The PDK used here is ASAP7 with modified .lib files: the timing, capacitance and power values were changed, while the .lef, .gds and wire RC files are unchanged. All results below are for the modified .lib, and differ from what the original PDK gives.

==> src/rtl/io_sequencer_param.sv <==
// Key/switch driven memory I/O sequencer: chunked address/data entry, level memory
// request with optional timeout, burst auto-increment and abort.
module io_sequencer_param #(
   parameter int ADDR_W      = 25,
   parameter int DATA_W      = 16,
   parameter int SW_W        = 9,
   parameter int TIMEOUT_CYC = 1024,
   // Leading chunks are 8 bits; the final chunk takes the remaining bits, up to SW_W wide.
   localparam int ADDR_CHUNKS = (ADDR_W <= SW_W) ? 1 : (ADDR_W - SW_W + 7) / 8 + 1,
   localparam int DATA_CHUNKS = (DATA_W <= SW_W) ? 1 : (DATA_W - SW_W + 7) / 8 + 1,
   localparam int MAX_CHUNKS  = (ADDR_CHUNKS > DATA_CHUNKS) ? ADDR_CHUNKS : DATA_CHUNKS,
   localparam int CIDX_W      = $clog2(MAX_CHUNKS + 1)
) (
   input  logic              clk,
   input  logic              reset,
   input  logic              key0_pulse,
   input  logic              key1_pulse,
   input  logic              abort,
   input  logic [SW_W-1:0]   sw,
   input  logic              mem_done,
   input  logic [DATA_W-1:0] read_data,
   output logic [1:0]        mode,
   output logic [ADDR_W-1:0] mem_addr,
   output logic [DATA_W-1:0] write_data,
   output logic              mem_req,
   output logic [DATA_W-1:0] display_data,
   output logic [CIDX_W-1:0] chunk_idx,
   output logic              err,
   output logic [2:0]        state_out
);

   localparam int ADDR_LAST_W = ADDR_W - 8 * (ADDR_CHUNKS - 1);
   localparam int DATA_LAST_W = DATA_W - 8 * (DATA_CHUNKS - 1);
   localparam int TMR_W       = (TIMEOUT_CYC > 1) ? $clog2(TIMEOUT_CYC) : 1;

   typedef enum logic [2:0] {
      S_IDLE       = 3'd0,
      S_SEL_READ   = 3'd1,
      S_SEL_WRITE  = 3'd2,
      S_ADDR_ENTRY = 3'd3,
      S_DATA_ENTRY = 3'd4,
      S_MEM_WAIT   = 3'd5,
      S_READ_DONE  = 3'd6,
      S_ERROR      = 3'd7
   } state_t;

   state_t            r_state;
   logic              r_dir;        // 1 = write
   logic [ADDR_W-1:0] r_mem_addr;
   logic [DATA_W-1:0] r_write_data;
   logic [DATA_W-1:0] r_display_data;
   logic [CIDX_W-1:0] r_chunk_idx;
   logic [TMR_W-1:0]  r_tmr;

   logic              w_key1;
   logic [ADDR_W-1:0] w_addr_ins;
   logic [DATA_W-1:0] w_data_ins;
   logic              w_addr_last;
   logic              w_data_last;
   logic              w_timeout;
   logic [1:0]        w_mode;

   // key0 wins a simultaneous press, so key1 only counts on its own.
   assign w_key1      = key1_pulse & ~key0_pulse;
   assign w_addr_last = (r_chunk_idx == CIDX_W'(ADDR_CHUNKS - 1));
   assign w_data_last = (r_chunk_idx == CIDX_W'(DATA_CHUNKS - 1));
   assign w_timeout   = (TIMEOUT_CYC != 0) && (r_tmr == TMR_W'(TIMEOUT_CYC - 1));

   always_comb begin
      w_addr_ins = r_mem_addr;
      for (int i = 0; i < ADDR_CHUNKS - 1; i++)
         if (r_chunk_idx == CIDX_W'(i)) w_addr_ins[8*i +: 8] = sw[7:0];
      if (w_addr_last) w_addr_ins[ADDR_W-1 -: ADDR_LAST_W] = sw[ADDR_LAST_W-1:0];
   end

   always_comb begin
      w_data_ins = r_write_data;
      for (int i = 0; i < DATA_CHUNKS - 1; i++)
         if (r_chunk_idx == CIDX_W'(i)) w_data_ins[8*i +: 8] = sw[7:0];
      if (w_data_last) w_data_ins[DATA_W-1 -: DATA_LAST_W] = sw[DATA_LAST_W-1:0];
   end

   always_ff @(posedge clk) begin
      if (reset) begin
         r_state        <= S_IDLE;
         r_dir          <= 1'b0;
         r_mem_addr     <= '0;
         r_write_data   <= '0;
         r_display_data <= '0;
         r_chunk_idx    <= '0;
         r_tmr          <= '0;
      end else if (abort) begin
         r_state      <= S_IDLE;
         r_mem_addr   <= '0;
         r_write_data <= '0;
         r_chunk_idx  <= '0;
         r_tmr        <= '0;
      end else begin
         case (r_state)
            S_IDLE:
               if (key0_pulse) r_state <= S_SEL_READ;
            S_SEL_READ, S_SEL_WRITE:
               if (key0_pulse) begin
                  r_state <= (r_state == S_SEL_READ) ? S_SEL_WRITE : S_SEL_READ;
               end else if (key1_pulse) begin
                  r_dir       <= (r_state == S_SEL_WRITE);
                  r_state     <= S_ADDR_ENTRY;
                  r_chunk_idx <= '0;
                  r_mem_addr  <= '0;
               end
            S_ADDR_ENTRY:
               if (w_key1) begin
                  r_mem_addr  <= w_addr_ins;
                  r_chunk_idx <= r_chunk_idx + 1'b1;
                  if (w_addr_last) begin
                     if (r_dir) begin
                        r_state     <= S_DATA_ENTRY;
                        r_chunk_idx <= '0;
                     end else begin
                        r_state <= S_MEM_WAIT;
                        r_tmr   <= '0;
                     end
                  end
               end
            S_DATA_ENTRY:
               if (key0_pulse) begin
                  if (r_chunk_idx == '0) r_state <= S_IDLE;
               end else if (key1_pulse) begin
                  r_write_data <= w_data_ins;
                  r_chunk_idx  <= r_chunk_idx + 1'b1;
                  if (w_data_last) begin
                     r_state <= S_MEM_WAIT;
                     r_tmr   <= '0;
                  end
               end
            S_MEM_WAIT:
               if (mem_done) begin
                  if (r_dir) begin
                     r_mem_addr  <= r_mem_addr + 1'b1;
                     r_chunk_idx <= '0;
                     r_state     <= S_DATA_ENTRY;
                  end else begin
                     r_display_data <= read_data;
                     r_state        <= S_READ_DONE;
                  end
               end else if (w_timeout) begin
                  r_state <= S_ERROR;
               end else begin
                  r_tmr <= r_tmr + 1'b1;
               end
            S_READ_DONE:
               if (key0_pulse) begin
                  r_state    <= S_IDLE;
                  r_mem_addr <= '0;
               end else if (key1_pulse) begin
                  r_mem_addr <= r_mem_addr + 1'b1;
                  r_tmr      <= '0;
                  r_state    <= S_MEM_WAIT;
               end
            S_ERROR:
               if (key0_pulse) begin
                  r_state      <= S_IDLE;
                  r_mem_addr   <= '0;
                  r_write_data <= '0;
               end
            default:
               r_state <= S_IDLE;
         endcase
      end
   end

   always_comb begin
      w_mode = 2'b00;
      case (r_state)
         S_SEL_READ:               w_mode = 2'b01;
         S_SEL_WRITE:              w_mode = 2'b10;
         S_DATA_ENTRY:             w_mode = 2'b10;
         S_ADDR_ENTRY, S_MEM_WAIT: w_mode = r_dir ? 2'b10 : 2'b01;
         S_ERROR:                  w_mode = 2'b11;
         default:                  w_mode = 2'b00;
      endcase
   end

   assign mode         = w_mode;
   assign mem_addr     = r_mem_addr;
   assign write_data   = r_write_data;
   assign mem_req      = (r_state == S_MEM_WAIT);
   assign display_data = r_display_data;
   assign chunk_idx    = r_chunk_idx;
   assign err          = (r_state == S_ERROR);
   assign state_out    = r_state;

endmodule

==> config.mk <==
export PLATFORM = asap7
export DESIGN_NAME = io_sequencer_param
export DESIGN_NICKNAME = d
export VERILOG_FILES = /design/src/rtl/io_sequencer_param.sv
export SDC_FILE = /design/constraint.sdc
export NUM_CORES = 1
export LEC_CHECK = 0
export ABC_AREA = 0
export BC_NLDM_LIB_FILES = /design/modified/asap7sc7p5t_AO_RVT_FF_nldm_211120.lib /design/modified/asap7sc7p5t_INVBUF_RVT_FF_nldm_220122.lib /design/modified/asap7sc7p5t_OA_RVT_FF_nldm_211120.lib /design/modified/asap7sc7p5t_SIMPLE_RVT_FF_nldm_211120.lib /design/modified/asap7sc7p5t_SEQ_RVT_FF_nldm_220123.lib
export BUFFER_PORTS_ARGS = -buffer_cell BUFx4_ASAP7_75t_R
export CAP_MARGIN = 10
export CORE_AREA = 0.5 0.5 14.1 14.3
export CORNER = BC
export CTS_CLUSTER_SIZE = 30
export DETAILED_ROUTE_END_ITERATION = 7
export DIE_AREA = 0 0 14.6 14.8
export SLEW_MARGIN = 20
export SYNTH_ARGS = -nofsm -noshare
export SYNTH_HDL_FRONTEND = slang
export SYNTH_SLANG_ARGS = --single-unit
==> constraint.sdc <==
# times in ps, capacitances in fF
create_clock -name clk -period 450 [get_ports clk]
set_clock_uncertainty 20 [all_clocks]
set_input_delay 45 -clock clk [delete_from_list [all_inputs] [get_ports clk]]
set_output_delay 45 -clock clk [all_outputs]
set_load 0.5 [all_outputs]
==> asap7_excerpts/config.mk <==
# Some lines of asap7/config.mk
# The design's config.mk overrides what is set with ?=.
export DONT_USE_CELLS          = *x1p*_ASAP7* *xp*_ASAP7*
export DONT_USE_CELLS          += SDF* ICG*
export IO_PLACER_H             ?= M4
export IO_PLACER_V             ?= M5
export MIN_ROUTING_LAYER       ?= M2
export MIN_CLK_ROUTING_LAYER   ?= M4
export MAX_ROUTING_LAYER       ?= M7
==> asap7_excerpts/tech.lef <==
# Some lines of asap7/lef/asap7_tech_1x_201209.lef
LAYER M1
  TYPE ROUTING ;
  DIRECTION VERTICAL ;
  PITCH 0.036 ;
  WIDTH 0.018 ;
END M1
LAYER M2
  TYPE ROUTING ;
  DIRECTION HORIZONTAL ;
  WIDTH 0.018 ;
  PITCH 0.045 0.036 ;
END M2
LAYER M3
  TYPE ROUTING ;
  DIRECTION VERTICAL ;
  PITCH 0.036 ;
  WIDTH 0.018 ;
END M3
LAYER M4
  TYPE ROUTING ;
  DIRECTION HORIZONTAL ;
  PITCH 0.048 ;
  WIDTH 0.024 ;
END M4
LAYER M5
  TYPE ROUTING ;
  DIRECTION VERTICAL ;
  PITCH 0.048 ;
  WIDTH 0.024 ;
END M5
LAYER M6
  TYPE ROUTING ;
  DIRECTION HORIZONTAL ;
  PITCH 0.064 ;
  WIDTH 0.032 ;
END M6
LAYER M7
  TYPE ROUTING ;
  DIRECTION VERTICAL ;
  PITCH 0.064 ;
  WIDTH 0.032 ;
  TYPE ROUTING ;
  DIRECTION VERTICAL ;
END M7
# Some lines of asap7/lef/asap7sc7p5t_28_R_1x_220121a.lef
SITE asap7sc7p5t
  CLASS CORE ;
  SIZE 0.054 BY 0.270 ;
END asap7sc7p5t
==> asap7_excerpts/setRC.tcl <==
# Some lines of asap7/setRC.tcl
# kohm/um and fF/um, for estimates until the routed wires are extracted.
set_layer_rc -layer M2 -resistance 4.62311E-02 -capacitance 1.84542E-01
set_layer_rc -layer M3 -resistance 3.63251E-02 -capacitance 1.53955E-01
set_layer_rc -layer M4 -resistance 2.03083E-02 -capacitance 1.89434E-01
set_layer_rc -layer M5 -resistance 1.93005E-02 -capacitance 1.71593E-01
set_layer_rc -layer M6 -resistance 1.18619E-02 -capacitance 1.76146E-01
set_layer_rc -layer M7 -resistance 1.25311E-02 -capacitance 1.47030E-01
set_wire_rc -signal -resistance 3.23151E-02 -capacitance 1.73323E-01
set_wire_rc -clock -resistance 5.13971E-02 -capacitance 1.44549E-01
==> asap7_excerpts/modified/cells.lib <==
/* modified .lib: these are not the original PDK's values */
/* Excerpt of the modified library that the flow read. Cells: for some kinds of gate, the type with
   the most total area after synthesis (run 1). Some cells of the worst setup path after synthesis
   (run 1) are included. Some of that path's arcs have their delay table, with only the index points
   near the path's slews and loads. Where several tables fit an arc's edges, the slowest sets its
   delay; tables that set no delay on this path are left out. Further tables are examples, with
   their first few index points only. All files have the units and conditions of the first.
   Everything else is left out. */
/* /design/modified/asap7sc7p5t_AO_RVT_FF_nldm_211120.lib (modified) */
library (asap7sc7p5t_AO_RVT_FF_nldm_211120) {
  delay_model : table_lookup;
  capacitive_load_unit (1,ff);
  leakage_power_unit : "1pW";
  time_unit : "1ps";
  voltage_unit : "1V";
  nom_voltage : 0.77;
  lu_table_template (delay_template_7x7_x1) {
    variable_1 : input_net_transition;
    variable_2 : total_output_net_capacitance;
  }
  cell (AO21x1_ASAP7_75t_R) {
    area : 0.08748;
    leakage_power () {
      value : 56.5904;
    }
    pin (Y) {
      direction : output;
      function : "(A1 * A2) + (B)";
    }
    pin (A1) {
      direction : input;
      capacitance : 0.657208;
    }
    pin (A2) {
      direction : input;
      capacitance : 0.672223;
    }
    pin (B) {
      direction : input;
      capacitance : 0.672531;
    }
  }
  cell (AO221x1_ASAP7_75t_R) {
    area : 0.1458;
    pin (Y) {
      direction : output;
      function : "(A1 * A2) + (B1 * B2) + (C)";
      timing () {
        related_pin : "C";
        timing_sense : positive_unate;
        timing_type : combinational;
        when : "(A1 * !A2 * B1 * !B2)";
        cell_fall (delay_template_7x7_x1) {
          index_1 ("5, 10, 20");
          index_2 ("0.72, 1.44, 2.88");
          values ( \
            "34.8243, 39.0834, 46.1638", \
            "36.6911, 40.9656, 48.0419", \
            "40.4477, 44.7101, 51.7976" \
          );
        }
      }
    }
    pin (A1) {
      direction : input;
      capacitance : 0.555862;
    }
    pin (A2) {
      direction : input;
      capacitance : 0.519625;
    }
    pin (B1) {
      direction : input;
      capacitance : 0.604661;
    }
    pin (B2) {
      direction : input;
      capacitance : 0.569841;
    }
    pin (C) {
      direction : input;
      capacitance : 0.566477;
    }
  }
}
/* /design/modified/asap7sc7p5t_INVBUF_RVT_FF_nldm_220122.lib (modified) */
library (asap7sc7p5t_INVBUF_RVT_FF_nldm_211120) {
  lu_table_template (delay_template_7x7_x1) {
    variable_1 : input_net_transition;
    variable_2 : total_output_net_capacitance;
  }
  power_lut_template (power_template_7x7_x1) {
    variable_1 : input_transition_time;
    variable_2 : total_output_net_capacitance;
  }
  cell (BUFx2_ASAP7_75t_R) {
    area : 0.0729;
    leakage_power () {
      value : 99.1556;
    }
    pin (Y) {
      direction : output;
      function : "A";
    }
    pin (A) {
      direction : input;
      capacitance : 0.611665;
    }
  }
  cell (BUFx6f_ASAP7_75t_R) {
    area : 0.1458;
    pin (Y) {
      direction : output;
      function : "A";
      timing () {
        related_pin : "A";
        timing_sense : positive_unate;
        timing_type : combinational;
        cell_rise (delay_template_7x7_x1) {
          index_1 ("20, 40");
          index_2 ("2.88, 5.76, 11.52");
          values ( \
            "22.324, 24.8201, 29.0901", \
            "27.3949, 29.961, 34.3379" \
          );
        }
      }
    }
    pin (A) {
      direction : input;
      capacitance : 1.41315;
    }
  }
  cell (INVx1_ASAP7_75t_R) {
    area : 0.04374;
    leakage_power () {
      value : 29.3546;
    }
    pin (Y) {
      direction : output;
      function : "!A";
      internal_power () {
        related_pin : "A";
        rise_power (power_template_7x7_x1) {
          index_1 ("5, 10, 20");
          index_2 ("0.72, 1.44");
          values ( \
            "0.165481, 0.17043", \
            "0.15933, 0.162308", \
            "0.161478, 0.162642" \
          );
        }
      }
    }
    pin (A) {
      direction : input;
      capacitance : 0.717902;
    }
  }
  cell (INVx6_ASAP7_75t_R) {
    area : 0.11664;
    pin (Y) {
      direction : output;
      function : "!A";
      timing () {
        related_pin : "A";
        timing_sense : negative_unate;
        timing_type : combinational;
        cell_fall (delay_template_7x7_x1) {
          index_1 ("10, 20");
          index_2 ("5.76, 11.52");
          values ( \
            "9.5835, 13.3086", \
            "12.126, 17.0617" \
          );
        }
      }
    }
    pin (A) {
      direction : input;
      capacitance : 4.05986;
    }
  }
}
/* /design/modified/asap7sc7p5t_OA_RVT_FF_nldm_211120.lib (modified) */
library (asap7sc7p5t_OA_RVT_FF_nldm_211120) {
  lu_table_template (delay_template_7x7_x1) {
    variable_1 : input_net_transition;
    variable_2 : total_output_net_capacitance;
  }
  power_lut_template (power_template_7x7_x1) {
    variable_1 : input_transition_time;
    variable_2 : total_output_net_capacitance;
  }
  cell (OA211x2_ASAP7_75t_R) {
    area : 0.11664;
    leakage_power () {
      value : 127.449;
    }
    pin (Y) {
      direction : output;
      function : "(A1 * B * C) + (A2 * B * C)";
      timing () {
        related_pin : "B";
        timing_sense : positive_unate;
        timing_type : combinational;
        when : "(A1 * A2 * C)";
        cell_fall (delay_template_7x7_x1) {
          index_1 ("5, 10, 20");
          index_2 ("1.44, 2.88");
          values ( \
            "37.8449, 42.1057", \
            "40.1887, 44.4445", \
            "44.8177, 49.0796" \
          );
        }
      }
      internal_power () {
        related_pin : "C";
        when : "(!A1 * A2 * B)";
        rise_power (power_template_7x7_x1) {
          index_1 ("5, 10");
          index_2 ("1.44, 2.88, 5.76");
          values ( \
            "0.365225, 0.374773, 0.389468", \
            "0.361838, 0.371063, 0.385885" \
          );
        }
      }
    }
    pin (A1) {
      direction : input;
      capacitance : 0.487049;
    }
    pin (A2) {
      direction : input;
      capacitance : 0.513377;
    }
    pin (B) {
      direction : input;
      capacitance : 0.393315;
    }
    pin (C) {
      direction : input;
      capacitance : 0.402535;
    }
  }
}
/* /design/modified/asap7sc7p5t_SIMPLE_RVT_FF_nldm_211120.lib (modified) */
library (asap7sc7p5t_SIMPLE_RVT_FF_nldm_250407) {
  lu_table_template (delay_template_7x7) {
    variable_1 : input_net_transition;
    variable_2 : total_output_net_capacitance;
  }
  cell (AND3x1_ASAP7_75t_R) {
    area : 0.08748;
    cell_leakage_power : 48.3617;
    leakage_power () {
      value : 48.3617;
    }
    pin (Y) {
      direction : output;
      function : "(A * B * C)";
      timing () {
        related_pin : "A";
        timing_sense : positive_unate;
        timing_type : combinational;
        cell_rise (delay_template_7x7) {
          index_1 ("5, 10");
          index_2 ("0.72, 1.44");
          values ( \
            "19.0809, 22.1821", \
            "20.6021, 23.686" \
          );
        }
      }
    }
    pin (A) {
      direction : input;
      capacitance : 0.601056;
    }
    pin (B) {
      direction : input;
      capacitance : 0.563451;
    }
    pin (C) {
      direction : input;
      capacitance : 0.593784;
    }
  }
  cell (NAND2x1_ASAP7_75t_R) {
    area : 0.08748;
    cell_leakage_power : 54.7671;
    leakage_power () {
      value : 54.7671;
    }
    pin (Y) {
      direction : output;
      function : "(!A) + (!B)";
      timing () {
        related_pin : "A";
        timing_sense : negative_unate;
        timing_type : combinational;
        cell_rise (delay_template_7x7) {
          index_1 ("5, 10, 20");
          index_2 ("0.72, 1.44");
          values ( \
            "8.68553, 10.9281", \
            "10.5213, 12.7772", \
            "13.7696, 16.4538" \
          );
        }
      }
    }
    pin (A) {
      direction : input;
      capacitance : 1.24083;
    }
    pin (B) {
      direction : input;
      capacitance : 1.24263;
    }
  }
  cell (NOR2x1_ASAP7_75t_R) {
    area : 0.08748;
    cell_leakage_power : 61.011;
    leakage_power () {
      value : 61.011;
    }
    pin (Y) {
      direction : output;
      function : "(!A * !B)";
      timing () {
        related_pin : "A";
        timing_sense : negative_unate;
        timing_type : combinational;
        cell_rise (delay_template_7x7) {
          index_1 ("5, 10");
          index_2 ("0.72, 1.44, 2.88");
          values ( \
            "10.3653, 13.2512, 18.8955", \
            "12.2271, 15.2051, 20.8777" \
          );
        }
      }
    }
    pin (A) {
      direction : input;
      capacitance : 1.23107;
    }
    pin (B) {
      direction : input;
      capacitance : 1.24773;
    }
  }
  cell (OR3x1_ASAP7_75t_R) {
    area : 0.08748;
    cell_leakage_power : 67.7102;
    leakage_power () {
      value : 67.7102;
    }
    pin (Y) {
      direction : output;
      function : "(A) + (B) + (C)";
      timing () {
        related_pin : "B";
        timing_sense : positive_unate;
        timing_type : combinational;
        cell_fall (delay_template_7x7) {
          index_1 ("10, 20");
          index_2 ("0.72, 1.44, 2.88");
          values ( \
            "20.0721, 22.6043, 26.8148", \
            "22.2501, 24.7802, 28.9998" \
          );
        }
      }
    }
    pin (A) {
      direction : input;
      capacitance : 0.679843;
    }
    pin (B) {
      direction : input;
      capacitance : 0.637714;
    }
    pin (C) {
      direction : input;
      capacitance : 0.672119;
    }
  }
  cell (XNOR2x2_ASAP7_75t_R) {
    area : 0.16038;
    cell_leakage_power : 148.19;
    leakage_power () {
      value : 148.19;
    }
    pin (Y) {
      direction : output;
      function : "(A * B) + (!A * !B)";
      timing () {
        related_pin : "A";
        timing_sense : non_unate;
        timing_type : combinational;
        cell_rise (delay_template_7x7) {
          index_1 ("5, 10, 20");
          index_2 ("1.44, 2.88");
          values ( \
            "28.8221, 31.9738", \
            "30.4281, 33.5873", \
            "33.2389, 36.3941" \
          );
        }
      }
    }
    pin (A) {
      direction : input;
      capacitance : 0.898259;
    }
    pin (B) {
      direction : input;
      capacitance : 0.841902;
    }
  }
}
/* /design/modified/asap7sc7p5t_SEQ_RVT_FF_nldm_220123.lib (modified) */
library (asap7sc7p5t_SEQ_RVT_FF_nldm_220123) {
  lu_table_template (delay_template_7x7) {
    variable_1 : input_net_transition;
    variable_2 : total_output_net_capacitance;
  }
  power_lut_template (passive_power_template_7x1) {
    variable_1 : input_transition_time;
  }
  cell (DFFHQNx1_ASAP7_75t_R) {
    area : 0.2916;
    leakage_power () {
      value : 162.754;
    }
    pin (QN) {
      direction : output;
      function : "IQN";
      timing () {
        related_pin : "CLK";
        timing_sense : non_unate;
        timing_type : rising_edge;
        cell_rise (delay_template_7x7) {
          index_1 ("5, 10");
          index_2 ("0.72, 1.44, 2.88");
          values ( \
            "42.8687, 47.0995, 54.0168", \
            "44.8663, 49.0465, 55.9717" \
          );
        }
      }
    }
    pin (CLK) {
      direction : input;
      capacitance : 0.626412;
      internal_power () {
        when : "(!D * !QN)";
        fall_power (passive_power_template_7x1) {
          index_1 ("5, 10");
          values ( \
            "0.897824, 0.890577" \
          );
        }
      }
    }
    pin (D) {
      direction : input;
      capacitance : 0.74562;
    }
    ff (IQN,IQNN) {
      clocked_on : "CLK";
      next_state : "!D";
    }
  }
}
Results with the modified .lib:
[Use of the excerpt's cells after synthesis (run 1)]
Cells by type
  DFFHQNx1: number 73, area of all instances 21.287 um2
  OA211x2: number 35, area of all instances 4.082 um2
  INVx1: number 76, area of all instances 3.324 um2
  OR3x1: number 33, area of all instances 2.887 um2
  AND3x1: number 32, area of all instances 2.799 um2
  AO21x1: number 31, area of all instances 2.712 um2
  NAND2x1: number 31, area of all instances 2.712 um2
  NOR2x1: number 31, area of all instances 2.712 um2
  BUFx2: number 25, area of all instances 1.822 um2
  AO221x1: number 11, area of all instances 1.604 um2
  XNOR2x2: number 6, area of all instances 0.962 um2
  BUFx6f: number 6, area of all instances 0.875 um2
  INVx6: number 1, area of all instances 0.117 um2
  other types (23): number 134, area of all instances 15.571 um2
  all cells: number 525, area of all instances 63.467 um2

[Slew, load and delay along the worst setup path after synthesis (run 1)]
No wires, ideal clock.
Launch
  kind: reg2reg
  launch clock arrival: 0.0 ps
Arc by arc
  DFFHQNx1: arc CLK->QN, edges rise->rise, input slew 0.0 ps, load 1.41 fF, arc delay 45.0 ps
  BUFx6f: arc A->Y, edges rise->rise, input slew 21.9 ps, load 8.98 fF, arc delay 27.7 ps
  INVx6: arc A->Y, edges rise->fall, input slew 18.5 ps, load 4.99 fF, arc delay 11.1 ps
  AO21x1: arc A1->Y, edges fall->fall, input slew 13.0 ps, load 0.54 fF, arc delay 26.7 ps
  AO32x1: arc A3->Y, edges fall->fall, input slew 11.0 ps, load 1.41 fF, arc delay 42.5 ps
  BUFx6f: arc A->Y, edges fall->fall, input slew 20.1 ps, load 8.27 fF, arc delay 28.2 ps
  OR3x1: arc B->Y, edges fall->fall, input slew 15.7 ps, load 1.41 fF, arc delay 23.7 ps
  BUFx6f: arc A->Y, edges fall->fall, input slew 11.9 ps, load 7.93 fF, arc delay 24.3 ps
  AO221x1: arc C->Y, edges fall->fall, input slew 14.9 ps, load 0.39 fF, arc delay 36.6 ps
  OA211x2: arc B->Y, edges fall->fall, input slew 12.6 ps, load 0.74 fF, arc delay 39.3 ps
At the end point
  arrival time: 305.0 ps
  data required time: 415.0 ps
  path slack: 110.0 ps

Results with the modified .lib:
==> reports/qor.yml, run 1 <==
outcome: "completed"
dpl.cell_count: 697
worst_pin_slew_ps: 206
gp_congestion: 0.569
final-hold-violation-count: 0
viasPerCell: 7.11
antennaDiodeCount: 0
rsz0062_at_grt: "false"
syn-num-nets: 556
seq_area_frac_synth_pct: 33.5
ioPinCount: 97
synth_comb_area_leader: "compound AO/OA/AOI/OAI gates"
drive_above_1_share_pct: 39.0
critPathKind: "flop to flop"
cpPeakStageDelay_ps: 89
fin_crit_ps: 426
synth_adder_area_share_pct: 0
synthToLayoutAreaGrowth_pct: 23.0
clock_path_buffers: 2
syn_area_um2: 63.5
cap_violations: 0
cts_tree: "done"
synth_cells: 525
slew_headroom_pct: 35.5
grtUsageTotal_pct: 8.57
path_common_cell: "AO21x1"
clkTransAtPathRegs_ps: 32
grt.overflow.total: 0
die_h_um: 14.8
hold-worst-slack_ps: 5.54
required_ps: 504
r2r_slack_ps: 24
cts_buffers: 9
synthArstFlopShare_pct: 0
grt_pass1_vias: 4848
synth.yosys.warnings: 1
r2r_cells: 6
cts_max_level: 3
maxSlewViolCount: 0
root_buffer: "BUFx4"
synth_area_per_cell_um2: 0.121
clock.fmax_mhz: 2350
core.rowCount: 50
clk_latency_ps: 76
min_path_type: "input port to flop"
die_width_um: 14.6
path_cells: "INVx1 -> AO21x1 -> AO32x1 -> NOR3x1 -> AO21x1 -> OA211x2"
post_dp_cell_area_um2: 74.2
finalPower_mw: 0.575
yosysUniqueCellTypes: 36
setup-violations-final: 0
ir_drop_uv: 1970
power.density_nw_per_um2: 7360
hp-start: "read_data[5]"
static-leakage-power_nw: 51.7
nFillCells: 911
die_area_um2: 216
ys.flop_type: "DFFHQNx1"
drt_iter0_markers: 132
ctsResizeCount: 0
endpoint_kind: "flop"
fin_nets: 667
grt_pass1_wl_um: 2360
clock-sinks: 73
r2r-end: "mem_addr[23]"
holdPathEnd: "display_data[5]"
ctsHoldBuffers: 28
holdPathStages: 3
core_um2: 183
design_area_um2: 78.1
io_buffers: 96
grt_max_degree: 33
start_util_pct: 34.7
vias: 5270
setup_tns_ps: 0
wl_per_cell_um: 2.02
fin_crit_sh_pct: 94.7
synth_compound_area_share_pct: 28.9
synth_xor_area_share_pct: 1.52
slowest_stage: "DFFHQNx1"
startpoint_type: "flop"
postCtsSetupBuffers: 0
route.antenna.remaining_nets: 0
fin_cells: 741
drc: 0
hpwl_um: 1090
synthSimpleGateAreaFrac_pct: 25.2
crit_arrival_ps: 480
dr.pass1.iters: 4
routed_wl_um: 1500
ys_seq_elements: 73
cp_max_fo: 12
r2r-start: "state_out[0]"
[cells in the final DEF, fill, tap and decap left out, types with 2 or more instances in the layout]
| cell type | synthesis | layout |
|---|---|---|
| OA21x2 | 27 | 27 |
| OR5x1 | 5 | 5 |
| AND4x1 | 4 | 4 |
| NAND2x1 | 31 | 31 |
| INVx5 | 0 | 2 |
| AO221x1 | 11 | 11 |
| AO32x1 | 19 | 19 |
| AOI211x1 | 3 | 3 |
| INVx3 | 2 | 4 |
| NOR2x1 | 31 | 31 |
| AND3x1 | 32 | 32 |
| BUFx3 | 5 | 10 |
| BUFx6f | 6 | 2 |
| OA211x2 | 35 | 35 |
| AO21x1 | 31 | 31 |
| BUFx2 | 25 | 28 |
| XNOR2x2 | 6 | 6 |
| OR2x2 | 8 | 8 |
| AOI21x1 | 10 | 10 |
| INVx6 | 1 | 2 |
| BUFx4 | 0 | 106 |
| AO31x2 | 2 | 2 |
| OR4x1 | 12 | 12 |
| DFFHQNx1 | 73 | 73 |
| OR3x1 | 33 | 33 |
| AND2x2 | 11 | 11 |
| INVx1 | 76 | 76 |
| NOR3x1 | 4 | 4 |
| AOI221x1 | 5 | 5 |
| OAI21x1 | 9 | 9 |
[critical path: cells and delay by family (launching register included)]
| kind | cells | cell delay [ps] |
|---|---|---|
| compound gates | 4 | 191 |
| buf+inv | 1 | 34 |
| flops | 1 | 89 |
| simple gates | 1 | 87 |
[flip-flops by register name, summed over array words and instances (netlist names)]
signal / count
chunk_idx: 2
display_data: 16
mem_addr: 25
r_dir: 1
r_tmr: 10
state_out: 3
write_data: 16
[where the power goes]
| part | switching, mW | internal, mW | leakage, nW |
|---|---|---|---|
| Sequential | 0.00273 | 0.302 | 13.0 |
| Clock | 0.116 | 0.0853 | 1.29 |
| Combinational | 0.0289 | 0.0400 | 37.4 |
| Total | 0.148 | 0.427 | 51.7 |
[area by class of cell]
cell class	count	area [µm²]	area share, %
timing repair buffer	136	13.0	16.7
multi-input combinational	335	35.3	45.2
tap	100	2.92	3.73
clock buffer	10	1.02	1.31
inverter	81	3.73	4.78
clock inverter	6	0.816	1.05
sequential	73	21.3	27.3
[metal layers]
metal / wire, µm / vias up / share of wire (%) / global-route usage (%)
M3: 696 / 299 / 46 / 16.4
M2: 626 / 2868 / 42 / 20.3
M7: 0 / - / 0 / 0
M5: 27 / 0 / 1.8 / 1.98
M1: - / 2070 / - / -
M6: 0 / 0 / 0 / 0
M4: 149 / 33 / 9.9 / 3.09
[cell families after synthesis]
| group | after synthesis |
|---|---|
| xor gates and xnor gates | 6 |
| DFF | 73 |
| AOI/OAI and AO/OA | 156 |
| buffers and inverters | 117 |
| and+or+nand+nor | 173 |
[worst max-delay path by stage]
stage / startpoint / slack [ps] / to / cells past startpoint
after detailed placement: state_out[0] / 27 / mem_addr[23] / 6
after global placement: state_out[0] / 32 / mem_addr[23] / 6
after CTS: state_out[0] / 29 / mem_addr[23] / 6
final: state_out[0] / 24 / mem_addr[23] / 6
after floorplan: state_out[1] / 110 / mem_addr[0] / 9
after global routing: state_out[0] / 14 / mem_addr[23] / 6
[metrics by stage]
stage | util (%) | worst slack [ps]
2_1_floorplan | - | 110
3_3_place_gp | 40.6 | 31.9
3_5_place_dp | 40.6 | 26.5
4_1_cts | 42.7 | 29.5
5_1_grt | 42.7 | 14.4
6_report | 42.7 | 23.9
[synth_stat cells, types with 2 or more instances]
master	instances	area, µm²
AOI211x1	3	0.525
AO221x1	11	1.60
AO32x1	19	2.22
OA21x2	27	2.76
BUFx2	25	1.82
AO21x1	31	2.71
AND2x2	11	0.962
AND3x1	32	2.80
OR3x1	33	2.89
AOI221x1	5	1.02
BUFx3	5	0.437
OA211x2	35	4.08
INVx3	2	0.146
AND4x1	4	0.408
OR4x1	12	1.22
NOR2x1	31	2.71
INVx1	76	3.32
XNOR2x2	6	0.962
BUFx6f	6	0.875
DFFHQNx1	73	21.3
OAI21x1	9	1.05
OR5x1	5	0.583
NOR3x1	4	0.642
NAND2x1	31	2.71
OR2x2	8	0.700
AO31x2	2	0.467
AOI21x1	10	1.17
Note: power is estimated with default switching activity, not from simulation.
==> inputs of run 2 (changes only) <==
Settings changed: MAX_ROUTING_LAYER from default to M5.
Clock period 450 ps to 362 ps, I/O delays scaled along.
Results with the modified .lib:
==> run 2 against run 1 <==
Effect of this change:
- flip-flop and latch count stayed put
- sequential power is 24% higher
- highest routed layer unchanged
- clock power is 17% higher
==> reports/qor.yml, run 2 (same netlist as run 1, synthesis figures left out) <==
core_um2: 183
fin_nets: 712
rsz0062_at_grt: "true"
endpoint_kind: "flop"
cts_buffers: 9
design_area_um2: 81.9
cts_tree: "done"
cpPeakStageDelay_ps: 71
root_buffer: "BUFx4"
final_core_util_pct: 44.8
ioPinCount: 97
final_common_cell: "BUFx4"
grtUsageTotal_pct: 11.4
grt_max_degree: 54
vias: 5395
route.antenna.remaining_nets: 0
drive_above_1_share_pct: 43.5
crit_arrival_ps: 408
cap_violations: 0
hpwl_um: 1090
ir_drop_uv: 2490
multi_input_area_um2: 35.4
slew_headroom_pct: 68.8
dpl.cell_count: 719
die_h_um: 14.8
startpoint_type: "flop"
clock.fmax_mhz: 2810
final-hold-violation-count: 0
slowest_stage: "DFFHQNx2"
die_area_um2: 216
fin_cells: 785
power.density_nw_per_um2: 8680
clock-sinks: 73
antennaDiodeCount: 0
fin_crit_ps: 356
io_buffers: 96
gp_congestion: 0.604
viasPerCell: 6.87
fin_crit_sh_pct: 98.3
worst_pin_slew_ps: 99.7
required_ps: 414
drc: 0
setup_tns_ps: 0
die_width_um: 14.6
min_path_type: "input port to flop"
static-leakage-power_nw: 57.6
cts_max_level: 3
maxSlewViolCount: 0
core.rowCount: 50
grt_pass1_wl_um: 2430
dr.pass1.iters: 4
path_cells: "BUFx2 -> AO21x1 -> AO32x2 -> BUFx3 -> OR3x1 -> AO221x1 -> OA211x2"
finalPower_mw: 0.711
grt.overflow.total: 0
setup-violations-final: 0
grt_pass1_vias: 5076
drt_iter0_markers: 110
critPathKind: "flop to flop"
clkTransAtPathRegs_ps: 30
seq_area_um2: 21.3
outcome: "completed"
post_dp_cell_area_um2: 76.4
routed_wl_um: 1530
start_util_pct: 34.7
nFillCells: 915
final_cell_mix: "105 x BUFx4, 76 x INVx1, 71 x DFFHQNx1, 47 x BUFx2, 35 x OA211x2"
largest_reg_flops: 25
cp_max_fo: 6
clk_latency_ps: 75
synthToLayoutAreaGrowth_pct: 29.1
clock_path_buffers: 2
wl_per_cell_um: 1.95
## run 2: layout make-up
cell class	count	area share, %
Multi-Input combinational cell	335	43.2
Tap cell	100	3.56
Clock inverter	5	0.552
Inverter	81	4.56
Timing Repair Buffer	181	20.8
Clock buffer	10	1.26
Sequential cell	73	26.0
## run 2: repair_timing
action | CTS | global route
setup endpoints to repair | 5 | 12
resized for setup | 4 | 2
hold endpoints to repair | 40 | 1
setup buffers | 2 | 3
pin swaps | 0 | 0
hold buffers | 45 | 1
## run 2: worst paths after layout
check / startpoint / end / slack [ps] / depth (start not counted)
setup / recovery: state_out[2] / mem_addr[22] / 6 / 7
hold / removal: reset / mem_addr[11] / 4 / 4
setup reg to reg: state_out[2] / mem_addr[22] / 6 / 7
hold reg to reg: r_tmr[9] / r_tmr[9] / 38 / 1
## run 2: per-stage QoR
step	worst slack, ps	hold slack (ps)
6_report	6.17	3.96
5_1_grt	-0.565	2.19
3_5_place_dp	-2.52	36.4
4_1_cts	1.27	0.318
2_1_floorplan	22.0	11.5
3_3_place_gp	2.63	35.5
## run 2: layer usage
layer	track usage, %	vias up	wire length, µm
M1	-	2159	-
M2	20.0	2896	617
M3	17.3	302	734
M4	2.77	38	140
M5	2.53	0	40
M6	-	0	0
M7	-	-	0
## run 2: worst max-delay path: cells and delay by family (launching register included)
family,cells,cell delay [ps]
AOI/OAI and AO/OA,4,164
buffers and inverters,2,68
DFF,1,71
and+or+nand+nor,1,30
## run 2: power by group
group	switching, mW	internal, mW	total, mW	leakage (nW)
Sequential	0.00158	0.375	0.376	13.1
Clock	0.135	0.101	0.237	1.19
Combinational	0.0397	0.0587	0.0984	43.3
Total	0.177	0.535	0.711	57.6
==> inputs of run 3 (changes only) <==
==> constraint.sdc (replaced) <==
# times in ps, capacitances in fF
create_clock -name clk -period 362 [get_ports clk]
set_clock_uncertainty 20 [all_clocks]
set_input_delay 18.1 -clock clk [delete_from_list [all_inputs] [get_ports clk]]
set_output_delay 18.1 -clock clk [all_outputs]
set_load 0.5 [all_outputs]
Results with the modified .lib:
==> run 3 against run 2 <==
Effect of this change:
- final cell count up 2.9%
- flip-flop and latch count unchanged
- non-clock buffer count up 22
- first-iteration DRC count up 76%
- worst setup slack better by 3.9 ps
- largest power group unchanged
==> reports/qor.yml, run 3 (same netlist as run 1, synthesis figures left out) <==
outcome: "completed"
crit_arrival_ps: 404
grt_pass1_vias: 5272
worst_slack_ps: 10.1
final-hold-violation-count: 0
ir_drop_uv: 3120
setup-violations-final: 0
die_area_um2: 216
min_path_type: "input port to flop"
design_area_um2: 83.9
dr.pass1.iters: 4
clk_latency_ps: 76
clock-sinks: 73
cpPeakStageDelay_ps: 74
vias: 5528
hpwl_um: 1090
synthToLayoutAreaGrowth_pct: 32.2
start_util_pct: 34.7
path_cells: "INVx6 -> BUFx3 -> OR3x2 -> INVx4 -> OA21x2 -> BUFx6f -> OR3x1 -> AO221x1 -> OA211x2"
grt_max_degree: 54
rsz0062_at_grt: "false"
finalPower_mw: 0.724
crit_family: "compound AO/OA/AOI/OAI gates"
final_cell_mix: "105 x BUFx4, 76 x INVx1, 75 x BUFx2, 71 x DFFHQNx1, 35 x OA211x2"
worst_pin_slew_ps: 152
ioPinCount: 97
gp_congestion: 0.598
combPwrFrac_pct: 13.9
fin_nets: 734
endpoint_kind: "flop"
viasPerCell: 6.84
fin_crit_ps: 352
startpoint_type: "flop"
pwr-share-clk_pct: 34.1
place_ws_ps: -0.514
antennaDiodeCount: 0
largest_reg_flops: 25
cts_buffers: 9
cts_tree: "done"
clock.fmax_mhz: 2840
fin_crit_sh_pct: 97.2
core_um2: 183
route.antenna.remaining_nets: 0
final_common_cell: "BUFx4"
grtUsageTotal_pct: 11.7
io_buffers: 96
p_sw_share_pct: 25.4
die_h_um: 14.8
die_width_um: 14.6
grt.overflow.total: 0
power.density_nw_per_um2: 8630
static-leakage-power_nw: 58.5
root_buffer: "BUFx4"
p_sw_mw: 0.184
routed_wl_um: 1560
post_dp_cell_area_um2: 76.0
cts_max_level: 3
clock_path_buffers: 2
p_int_mw: 0.540
maxSlewViolCount: 0
slew_headroom_pct: 52.6
wl_per_cell_um: 1.93
drive_above_1_share_pct: 45.1
slowest_stage: "DFFHQNx2"
cap_violations: 0
cp_max_fo: 10
critPathKind: "flop to flop"
core.rowCount: 50
drc: 0
pwr-share-seq_pct: 52.1
setup_tns_ps: 0
required_ps: 414
clkTransAtPathRegs_ps: 33
cp_num_buf_inv: 4
drt_iter0_markers: 194
grt_pass1_wl_um: 2490
[run 3: cell types whose count changed in the layout (fill, tap and decap cells not counted), moves of 2 or more]
cell and delta:
CKINVDCx5p33 +2, BUFx2 +28, INVx5 -2, BUFx3 -6
[run 3: repair_timing]
item | 4_1_cts | 5_1_grt
hold endpoints to repair | 59 | 1
resized for setup | 2 | 2
hold buffers | 74 | 1
setup buffers | 1 | 1
setup endpoints to repair | 1 | 2
pin swaps | 0 | 1
[run 3: layout make-up]
cell class | instances | area (µm²)
inverters | 81 | 3.73
repair buffers | 203 | 18.6
fillers | 909 | 99.1
well taps | 100 | 2.92
clock buffers | 10 | 1.04
clock inverters | 6 | 0.977
flip-flops and latches | 73 | 21.3
multi-input cells | 335 | 35.3
[run 3: power by group through the flow]
stage / Sequential [mW] / Clock, mW / Combinational [mW]
floorplan: 0.391 / 0 / 0.0542
finish: 0.377 / 0.247 / 0.101
CTS: 0.377 / 0.250 / 0.100
global placement: 0.392 / 0 / 0.0819
global route: 0.377 / 0.260 / 0.104
detailed placement: 0.392 / 0 / 0.0825
[run 3: metal layers]
| metal | wire [µm] | global-route usage (%) | vias to the layer above |
|---|---|---|---|
| M4 | 130 | 2.77 | 32 |
| M6 | 0 | - | 0 |
| M7 | 0 | - | - |
| M5 | 27 | 1.93 | 0 |
| M1 | - | - | 2204 |
| M3 | 773 | 18.5 | 305 |
| M2 | 629 | 20.4 | 2987 |
[run 3: path summary, 6_finish.rpt]
check	start	end	slack (ps)	cells after the start
max reg2reg	state_out[1]	mem_addr[0]	10	9
min reg2reg	r_tmr[9]	r_tmr[9]	38	1
min	sw[1]	mem_addr[9]	5	4
max	state_out[1]	mem_addr[0]	10	9
[run 3: per-stage QoR]
step | hold WS [ps] | utilization [%] | instances
after floorplan | -6.61 | - | 525
after global placement | 23.9 | 41.5 | 715
after detailed placement | 24.1 | 41.5 | 715
after CTS | 0.622 | 45.7 | 806
after global routing | 1.60 | 45.8 | 808
final | 4.55 | 45.8 | 808
[run 3: tightest hold or removal path, cell delays in order]
cell	delay [ps]
BUFx2	15
BUFx4	30
AND3x1	19
OA211x2	34
